### src/rtl/alu_arbiter.sv
// Round-robin arbiter that shares one combinational ALU between two requesters.
// The ALU result is captured in a one-entry response buffer with a valid/ready handshake.
module alu_arbiter #(
  parameter int WIDTH = 32,
  parameter int OP_W  = 4
) (
  input  logic             clk,
  input  logic             rst,
  input  logic             req0_valid,
  input  logic [WIDTH-1:0] req0_op1,
  input  logic [WIDTH-1:0] req0_op2,
  input  logic [OP_W-1:0]  req0_alu_op,
  output logic             req0_ready,
  input  logic             req1_valid,
  input  logic [WIDTH-1:0] req1_op1,
  input  logic [WIDTH-1:0] req1_op2,
  input  logic [OP_W-1:0]  req1_alu_op,
  output logic             req1_ready,
  output logic [WIDTH-1:0] alu_op1,
  output logic [WIDTH-1:0] alu_op2,
  output logic [OP_W-1:0]  alu_ctrl,
  input  logic [WIDTH-1:0] alu_result,
  input  logic             alu_zero,
  output logic             rsp_valid,
  input  logic             rsp_ready,
  output logic             rsp_id,
  output logic [WIDTH-1:0] rsp_result,
  output logic             rsp_zero,
  output logic             rsp_err
);

  // Handshakes: a transfer happens on a rising edge where valid and ready are both high.
  // reqN_ready is combinational and never asserted without reqN_valid; rsp_valid stays
  // high with stable payload until rsp_ready is seen.

  typedef enum logic {EMPTY = 1'b0, FULL = 1'b1} state_t;

  localparam logic [OP_W-1:0] IDLE_CTRL = OP_W'(4'b0010);

  state_t state, state_next;
  logic   last_grant;
  logic   can_issue;
  logic   sel_valid;
  logic   sel_id;
  logic   grant;
  logic   sel_legal;

  function automatic logic is_legal(input logic [OP_W-1:0] code);
    logic ok;
    case (code)
      OP_W'(4'b0000), OP_W'(4'b0001), OP_W'(4'b0010), OP_W'(4'b0110),
      OP_W'(4'b0100), OP_W'(4'b0101), OP_W'(4'b1000), OP_W'(4'b1001),
      OP_W'(4'b1010): ok = 1'b1;
      default:        ok = 1'b0;
    endcase
    return ok;
  endfunction

  // Selection ignores backpressure so the ALU always sees the pending winner's operands.
  always_comb begin
    sel_valid = req0_valid | req1_valid;
    sel_id    = 1'b0;
    if (req0_valid && req1_valid) begin
      sel_id = ~last_grant;
    end else if (req1_valid) begin
      sel_id = 1'b1;
    end
  end

  always_comb begin
    can_issue = (state == EMPTY) || rsp_ready;
    grant     = rst && sel_valid && can_issue;
    req0_ready = grant && (sel_id == 1'b0);
    req1_ready = grant && (sel_id == 1'b1);
  end

  always_comb begin
    alu_op1  = '0;
    alu_op2  = '0;
    alu_ctrl = IDLE_CTRL;
    if (rst && sel_valid) begin
      if (sel_id) begin
        alu_op1  = req1_op1;
        alu_op2  = req1_op2;
        alu_ctrl = req1_alu_op;
      end else begin
        alu_op1  = req0_op1;
        alu_op2  = req0_op2;
        alu_ctrl = req0_alu_op;
      end
    end
  end

  assign sel_legal = is_legal(alu_ctrl);

  always_comb begin
    state_next = state;
    if (grant) begin
      state_next = FULL;
    end else if (state == FULL && rsp_ready) begin
      state_next = EMPTY;
    end
  end

  assign rsp_valid = (state == FULL);

  always_ff @(posedge clk) begin
    if (!rst) begin
      state      <= EMPTY;
      last_grant <= 1'b1;
      rsp_id     <= 1'b0;
      rsp_result <= '0;
      rsp_zero   <= 1'b0;
      rsp_err    <= 1'b0;
    end else begin
      state <= state_next;
      if (grant) begin
        last_grant <= sel_id;
        rsp_id     <= sel_id;
        // Illegal codes are still consumed; the ALU output is meaningless, so report zeros.
        rsp_result <= sel_legal ? alu_result : '0;
        rsp_zero   <= sel_legal ? alu_zero : 1'b0;
        rsp_err    <= ~sel_legal;
      end
    end
  end

endmodule
### config.mk
export PLATFORM = asap7
export DESIGN_NAME = alu_arbiter
export DESIGN_NICKNAME = d
export VERILOG_FILES = /design/src/rtl/alu_arbiter.sv
export SDC_FILE = /design/constraint.sdc
export NUM_CORES = 1
export LEC_CHECK = 0
export BUFFER_PORTS_ARGS = -buffer_cell BUFx2_ASAP7_75t_R
export CAP_MARGIN = 25
export CORE_AREA = 1.2 1.2 11 11.2
export CORNER = WC
export CTS_BUF_LIST = BUFx4_ASAP7_75t_R BUFx8_ASAP7_75t_R
export DETAILED_ROUTE_END_ITERATION = 10
export DIE_AREA = 0 0 12.2 12.4
export PLACE_DENSITY_LB_ADDON = 0.15
export SLEW_MARGIN = 20
export SYNTH_ARGS = -nofsm -noshare
export SYNTH_HDL_FRONTEND = slang
export SYNTH_SLANG_ARGS = --single-unit
### constraint.sdc
# times in ps, capacitances in fF
create_clock -name clk -period 1190 [get_ports clk]
set_input_delay 178.5 -clock clk [delete_from_list [all_inputs] [get_ports clk]]
set_output_delay 178.5 -clock clk [all_outputs]
set_load 0.5 [all_outputs]
# --- Word-level counts from Yosys, hierarchy flattened ---
# Memories as Yosys holds them, arrays and structs flattened.
# Index checks and enable logic that the tools add are counted.
op_classes:
  n_mux: 12
  bitwise_logic: 5
  n_reduce_logical: 8
op_table:
  columns: ["operator", "count"]
  rows:
  - ["$mux 32", 5]
  - ["$mux 4", 2]
  - ["$logic_and 1x1->1", 6]
  - ["$mux 1", 5]
  - ["$not 1->1", 4]
  - ["$reduce_bool 2->1", 1]
  - ["$logic_or 1x1->1", 1]
  - ["$or 1x1->1", 1]
totals:
  register_bits: 37
  rom_bits: 16
  inputBits: 174
  elab_cells: 32
  memories: 1
mem_list:
  columns: ["name", "words", "width", "rd", "rd_ports_with_merged_regs", "wr", "line", "text"]
  rows:
  - ["(no name shown)", 16, 1, 1, 0, 0, "50", "case (code)"]

# --- Logic depth before layout (Yosys ltp) ---
# Gate-level depths: netlist of run 1.
# An unclocked memory read counts as a cell.
depth:
  depth_word: 6
  mapped_depth: 8
  ltp_nobuf: 5

# --- Worst setup path after synthesis of run 1 ---
# OpenSTA, ideal clock, no wires.
synth_path:
  kind: "input port to output port"
  startpoint: "in req0_valid"
  endpoint: "out alu_op1[0]"
  t_arrival_ps: 416.1
  slack_ps: 595.4
  cell_stages: 7
  n_path_buf: 2
  cell_sequence: "INVx2 > OA21x2 > BUFx2 > BUFx2 > AND2x2 > AO21x1 > AND2x2"
synth_between:
  elab_chain_len: 4
  elab_cells_between_ends: 6
synth_rtl:
  columns: ["element", "line", "text"]
  rows:
  - ["start: declaration", "9", "input logic req0_valid,"]
  - ["$logic_and 1x1->1", "63", "if (req0_valid && req1_valid) begin"]
  - ["$mux 1", "63", null]
  - ["$mux 32", "82", "if (sel_id) begin"]
  - ["$mux 32 (*)", "81", "if (rst && sel_valid) begin"]
  - ["end: declaration", "19", "output logic [WIDTH-1:0] alu_op1,"]
# Every way passes the cells marked *; elsewhere a longest branch is shown, timed or not.

# --- Worst setup path after layout of run 1 ---
layout_path:
  startpoint: "in rst"
  endpoint: "out alu_op2[20]"
layout_between:
  elab_chain_len: 2
layout_rtl:
  columns: ["element", "line", "text"]
  rows:
  - ["start: declaration", "8", "input logic rst,"]
  - ["$logic_and 1x1->1", "81", null]
  - ["$mux 32", "81", null]
  - ["end: declaration", "20", "output logic [WIDTH-1:0] alu_op2,"]
# No other way between the ends.

==> results.md, run 1 <==
- Clk pwr share: 0.229
- CTS tree: built
- Area grow syn2layout: 44.1%
- Clock sinks: 37
- Syn Area/Cell: approximately 0.11 um2
- M3 Wirelength: approximately 560 um
- CTS hold repair buffers: 0
- Routability Congestion: ~0.6
- DR iter-0 viols: 86
- Commonest non-fill, non-tap cell in the layout: BUFx2
- Die width: roughly 12 um
- # IOs: 280
- Port Buf Inserts: approximately 280
- CP Launch Type: primary input
- Die H: 12.4 um
- Most numerous cell on the critical path: BUFx2
- Num CTS Buffers: 5
- Crit. Startpoint: rst
- Period minus WS final: around 800 ps
- Post-CTS Resized: 0
- Final ANT Viol Nets: 0
- Crit end category: output port
- R2r setup slk: between 600 and 700 ps
- Final nets: about 790
- Global-route usage over all layers: 0.108
- Yosys reg bits: 37
- Register area share after synthesis: 0.260
- Die ar.: between 150 and 200 um2
- Max Transition Viols Final: 0
- Clock-pin slew on the worst setup and hold paths: 35 ps
- CTS root buf: BUFx4
- Maximum vdd drop: slightly below 0.6 mV
- DRT Pass-1 Iters: 3
- Worst setup margin: roughly 400 ps
- M4 routed WL: 248 um
- DRC: 0
- Core Area: between 90 and 100 um2
- WP data arrival: 607 ps
- First-pass GRT wire length: between 2 and 2.5 mm
- Most frequent cells in the layout: BUFx2, AND2x2, AO21x1
- Int Power: about 0.065 mW
- Cell area after synthesis: slightly above 40 um2
- Comb power frac: 0.398
- NetSw: between 0.02 and 0.025 mW
- Largest net degree at the start of global routing: 44
- Worst hold-check path type: flip-flop to flip-flop
- Post-Syn Instances: between 300 and 400
- Worst-Skew Late Latency: about 79 ps
- Slowest CP cell: BUFx2
- Share of power burned in registers: 0.373
- Layout cell share with drive strength beyond 1: 0.705
- Setup repair after global routing missed its margin: false
- Hold-critical path depth: 1
- Wire length on M2: 462 um
- Status: completed
- R2R Path End: rsp_result[10]
- Switching portion of total power: 0.264
- MaxCap Viol Count: 0
- Final Core Density: 0.634
- Endpoints failing setup: 0
- Fin crit share: 0.660
- Power per cell area: about 1500 nW/um2
- Unique masters post-synth: 17
- CP Cell Sequence: BUFx2 -> OA21x2 -> BUFx2 -> AND2x2 -> BUFx2
- Max Freq: 1.27 GHz
- Worst clock skew: 5.06 ps
- Leakage: 825 nW
- Initial Utilization: 0.440
- Routed wire length per instance: between 2 and 2.5 um
- Ant. Diodes: 0
- Slew HR: 0.352
- Final wirelength: ~1.4 mm
- Worst-path fanout max: 43
- Worst Setup Path Type: primary input to output port
- GR Overflow Total: 0
- Area taken by multi-input logic gates: about 23 um2
- Reg area: approximately 11 um2
- Vias in the first global route: 4018
- Depth of the CTS H-tree: 2
- Rows: 36
- DP HPWL: around 1.2 mm
- Bufs on Longest Clock Path: 2
- Warning count from the yosys run: 1
- Setup Fix Bufs, Post-CTS: 0
- Post-Place Worst Slack: ~400 ps
- Hold path endpoint: rsp_err
- Final hold violation count: 0
- R2R Path Start: last_grant
- Routed via count: 4328
- Worst endpoint required time: 1012 ps
- Hold path startpoint: rsp_err
- Worst path max stage delay: around 120 ps
- Hold_ws: 87.2 ps
- Worst-Margin Slew: approximately 210 ps
- DR vias/cell: 6.25
- Filler cells: between 500 and 600
- Worst R2R Path Depth: 5
- Final setup TNS: 0 ps
- Syn nets: ~570
[logic make-up after synthesis]
kind of cell,synth area share
flip-flops,0.260
buffers and inverters,0.178
AO/OA/AOI/OAI,0.263
AND/OR/NAND/NOR,0.299
[how the worst max path moves through the flow]
| stage | to | slack, ps | cells past startpoint |
|---|---|---|---|
| final | alu_op2[20] | 404 | 5 |
| after detailed placement | rsp_result[29] | 402 | 7 |
| after global placement | alu_op2[2] | 394 | 7 |
| after global routing | alu_op2[20] | 378 | 5 |
| after CTS | alu_op2[2] | 408 | 5 |
| after floorplan | alu_op1[0] | 595 | 7 |
[state kept, by name, indices dropped and copies added, names as in the netlist]
name,count
rsp_err,1
rsp_result,32
rsp_id,1
rsp_zero,1
rsp_valid,1
last_grant,1
[cell usage after synthesis (all sizes together)]
master,n,area [um2]
AOI221,1,0.204
OR2,1,0.0875
NOR2,3,0.262
AND2,136,11.9
BUF,68,5.72
OR3,2,0.175
AOI211,1,0.175
DFFHQN,37,10.8
AO32,36,4.20
INV,38,1.69
OAI21,2,0.233
AO21,65,5.69
OA21,3,0.306
OA33,1,0.146
[critical path: cells and delay by family]
family          cells  cell delay [ps]
simple gates        1               55
buf+inv             3              245
compound gates      1              108
[cell type report]
| cell class | instances | area share |
|---|---|---|
| Timing Repair Buffer | 286 | 0.350 |
| Tap cell | 72 | 0.0351 |
| Multi-Input combinational cell | 251 | 0.390 |
| Sequential cell | 37 | 0.180 |
| Inverter | 38 | 0.0282 |
| Clock buffer | 7 | 0.0144 |
| Clock inverter | 1 | 0.00195 |
[metal layers]
metal | GRT usage | vias to the layer above | share of wire
M6 | 0 | 0 | 0
M4 | 0.0632 | 146 | 0.18
M5 | 0.0563 | 0 | 0.10
M3 | 0.191 | 424 | 0.40
M1 | - | 1714 | -
M7 | 0 | - | 0
M2 | 0.226 | 2044 | 0.33
[stage by stage]
step	power, mW	area, um2	std cells
3_5_place_dp	0.0703	58.9	684
3_3_place_gp	0.0698	58.7	682
6_report	0.0896	59.9	692
2_1_floorplan	0.0584	41.6	394
5_1_grt	0.0930	59.9	692
4_1_cts	0.0903	59.9	692
[power by group through the flow]
stage | Sequential (mW) | Combinational [mW] | Clock (mW)
finish | 0.0334 | 0.0356 | 0.0205
global route | 0.0335 | 0.0376 | 0.0219
CTS | 0.0334 | 0.0359 | 0.0210
detailed placement | 0.0345 | 0.0358 | 0
global placement | 0.0345 | 0.0353 | 0
floorplan | 0.0344 | 0.0240 | 0
Power figures use the tool's default switching activity.
==> inputs of run 2 (changes only) <==
--- a/config.mk
+++ b/config.mk
@@ -5,13 +5,14 @@
 export SDC_FILE = /design/constraint.sdc
 export NUM_CORES = 1
 export LEC_CHECK = 0
+export ABC_AREA = 1
 export BUFFER_PORTS_ARGS = -buffer_cell BUFx2_ASAP7_75t_R
 export CAP_MARGIN = 25
-export CORE_AREA = 1.2 1.2 11 11.2
+export CORE_AREA = 1.2 1.2 12.1 12.3
 export CORNER = WC
 export CTS_BUF_LIST = BUFx4_ASAP7_75t_R BUFx8_ASAP7_75t_R
 export DETAILED_ROUTE_END_ITERATION = 10
-export DIE_AREA = 0 0 12.2 12.4
+export DIE_AREA = 0 0 13.3 13.5
 export PLACE_DENSITY_LB_ADDON = 0.15
 export SLEW_MARGIN = 20
 export SYNTH_ARGS = -nofsm -noshare
==> constraint.sdc (replaced) <==
# times in ps, capacitances in fF
create_clock -name clk -period 700 [get_ports clk]
set_input_delay 105 -clock clk [delete_from_list [all_inputs] [get_ports clk]]
set_output_delay 105 -clock clk [all_outputs]
set_load 0.5 [all_outputs]
==> results.md, run 2 <==
- Depth of the CTS H-tree: 2 (unchanged)
- Share of power burned in registers: 0.362 (was 0.373)
- Switching portion of total power: 0.314 (was 0.264)
- Clock-pin slew on the worst setup and hold paths: 35 ps (about the same)
- Final nets: 847 (was 793)
- First-pass GRT wire length: 2.36 mm (was 2.10 mm)
- Routed wire length per instance: 2.11 um (was 2.04 um)
- CP Cell Sequence: OAI21x1 -> INVx3 -> BUFx2 -> OA21x2 -> BUFx2 (was BUFx2 -> OA21x2 -> BUFx2 -> AND2x2 -> BUFx2)
- Register area share after synthesis: 0.244 (was 0.260)
- Biggest area consumer among synthesized cells: OA21x2 (was AND2x2)
- WP data arrival: 501 ps (was 607 ps)
- Setup repair after global routing missed its margin: false (unchanged)
- Power per cell area: 2270 nW/um2 (was 1500 nW/um2)
- Async set-reset flop share out of synthesis: 0 (unchanged)
- Slowest CP cell: BUFx2 (unchanged)
- Worst path max stage delay: 121 ps (was 123 ps)
- Worst-path fanout max: 36 (was 43)
- Synth top cells by count: OA21x2, NAND2x1, INVx1 (was AND2x2, AO21x1, DFFHQNx1)
- Worst hold-check path type: primary input to flip-flop (was flip-flop to flip-flop)
- MaxCap Viol Count: 0 (unchanged)
- Endpoints failing setup: 0 (unchanged)
- Routed via count: 4702 (was 4328)
- Synth area leaders: OA21x2, DFFHQNx1, NAND2x1 (was AND2x2, DFFHQNx1, AO21x1)
- Period minus WS final: slightly above 600 ps
- Warning count from the yosys run: 1 (unchanged)
- M4 routed WL: 252 um (was 248 um)
- Layout cell share with drive strength beyond 1: 0.691 (was 0.705)
- Post-Syn Instances: 412 (was 394)
- Commonest non-fill, non-tap cell in the layout: BUFx2 (unchanged)
- Synth top area share: 0.298 (was 0.286)
- Leakage: 874 nW (was 825 nW)
- CP Launch Type: flip-flop (was primary input)
- Clock sinks: 37 (unchanged)
- DR vias/cell: 6.24 (was 6.25)
- Final wirelength: 1.59 mm (was 1.42 mm)
- Worst clock skew: 3.61 ps (was 5.06 ps)
- Hold-critical path depth: 2 (was 1)
- Die width: 13.3 um (was 12.2 um)
- Worst-Skew Late Latency: 80 ps (was 79 ps)
- Setup Fix Bufs, Post-CTS: 0 (unchanged)
- Cell area after synthesis: 44.2 um2 (was 41.6 um2)
- CTS root buf: BUFx4 (unchanged)
- Num CTS Buffers: 5 (unchanged)
- CTS tree: built (unchanged)
- Clk pwr share: 0.203 (was 0.229)
- DRT Pass-1 Iters: 3 (unchanged)
- Max reg flops: 32 (unchanged)
- M3 Wirelength: 612 um (was 561 um)
- Max Transition Viols Final: 0 (unchanged)
- Global-route usage over all layers: 0.103 (was 0.108)
- Fin crit share: 0.865
- Status: completed (unchanged)
- Most frequent cells in the layout: BUFx2, OA21x2, NAND2x1 (was BUFx2, AND2x2, AO21x1)
- Hold path endpoint: rsp_valid (was rsp_err)
- Reg with most FFs: rsp_result (unchanged)
- Hold_ws: 62.3 ps (was 87.2 ps)
- Worst R2R Path Depth: 8 (was 5)
- R2R Path Start: last_grant (unchanged)
- DP HPWL: 1.35 mm (was 1.18 mm)
- Final Instance Area: 65.7 um2 (was 59.9 um2)
- Vias in the first global route: 4404 (was 4018)
- Syn Area/Cell: 0.107 um2 (was 0.106 um2)
- Most frequent cell after synthesis: OA21x2 (was AND2x2)
- Int Power: 0.101 mW (was 0.0651 mW)
- Area grow syn2layout: 48.7% (was 44.1%)
- Crit end category: output port (unchanged)
- Final hold violation count: 0 (unchanged)
- Port Buf Inserts: 279 (unchanged)
- Routability Congestion: 0.596 (was 0.584)
- Syn nets: 586 (was 568)
- Die ar.: 180 um2 (was 151 um2)
- Rows: 40 (was 36)
- R2r setup slk: 182 ps (was 668 ps)
- Hold path startpoint: rst (was rsp_err)
- Unique masters post-synth: 15 (was 17)
- Die H: 13.5 um (was 12.4 um)
- Yosys reg bits: 37 (unchanged)
- Post-DP Area: 64.9 um2 (was 58.9 um2)
- Final ANT Viol Nets: 0 (unchanged)
- Bufs on Longest Clock Path: 2 (unchanged)
- NetSw: 0.0467 mW (was 0.0236 mW)
- Most numerous cell on the critical path: BUFx2 (unchanged)
- DRC: 0 (unchanged)
- Worst endpoint required time: 595 ps (was 1012 ps)
- Slew HR: 0.408 (was 0.352)
- Max Freq: 1.65 GHz
- Post-synth top flop: DFFHQNx1 (unchanged)
- Maximum vdd drop: 1.39 mV (was 0.577 mV)
- # IOs: 280 (unchanged)
- GR Overflow Total: 0 (unchanged)
- CTS hold repair buffers: 0 (unchanged)
- Largest net degree at the start of global routing: 71 (was 44)
- Post-CTS Resized: 0 (unchanged)
- DR iter-0 viols: 68 (was 86)
- Core Area: 117 um2 (was 94.5 um2)
- Worst-Margin Slew: 189 ps (was 207 ps)
- Ant. Diodes: 0 (unchanged)
- Initial Utilization: 0.377 (was 0.440)
- Final setup TNS: 0 ps (unchanged)
- Worst Setup Path Type: flip-flop to output port (was primary input to output port)
- Comb power frac: 0.434 (was 0.398)
- Wire length on M2: 558 um (was 462 um)
- R2R Path End: rsp_result[12] (was rsp_result[10])
## run 2: cell types whose count changed in the layout (fill, tap and decap cells not counted), sizes merged, moves of 2 or more
cell / change
OA21: +126
AND2: -101
NAND2: +74
AO21: -65
AOI21: +37
AO32: -36
INV: +17
NOR2: +3
OAI21: +2
## run 2: worst max-delay path by stage
stage	slack, ps	cells after the start	end	start
final	94	5	alu_op1[14]	last_grant
after CTS	102	5	alu_op1[16]	last_grant
after global placement	138	7	alu_op2[24]	rst
after global routing	73	5	alu_op1[21]	last_grant
after detailed placement	139	7	alu_op1[16]	req0_valid
after floorplan	243	6	alu_op1[0]	req0_valid
## run 2: power groups by stage
stage                     logic (mW)  clock network, mW  registers [mW]
after global placement        0.0649                  0          0.0560
final                         0.0648             0.0303          0.0540
after CTS                     0.0653             0.0305          0.0540
after floorplan               0.0389                  0          0.0559
after detailed placement      0.0651                  0          0.0560
after global routing          0.0682             0.0323          0.0541
## run 2: critical path, delay by kind of cell (launching register included)
kind	cells	cell delay, ps
buffers and inverters	3	216
flip-flops	1	96
AO/OA/AOI/OAI	2	93
## run 2: logic make-up after synthesis
kind of cell,after synthesis,synth area share
AO/OA/AOI/OAI,171,0.409
buffers and inverters,88,0.117
flip-flops,37,0.244
AND/OR/NAND/NOR,116,0.230
## run 2: stage by stage
step	power (mW)	util	setup slack, ps	cells
6_report	0.149	0.561	94.4	754
3_3_place_gp	0.121	0.554	138	746
3_5_place_dp	0.121	0.554	139	746
4_1_cts	0.150	0.561	102	754
5_1_grt	0.155	0.561	73.4	754
2_1_floorplan	0.0948	-	243	412
## run 2: routing by layer
metal  global-route usage  vias up  part of all wire
M1                      -     1842                 -
M2                  0.220     2297              0.35
M3                  0.169      411              0.38
M4                 0.0619      152              0.16
M5                 0.0621        0              0.11
M6                      0        0                 0
M7                      0        -                 0
## run 2: layout make-up
cell class                      count  area (um2)
Clock buffer                        5       0.510
Clock inverter                      3       0.262
Fill cell                         690        51.5
Inverter                           53        2.39
Multi-Input combinational cell    287        28.2
Sequential cell                    37        10.8
Tap cell                           80        2.33
Timing Repair Buffer              289        21.2
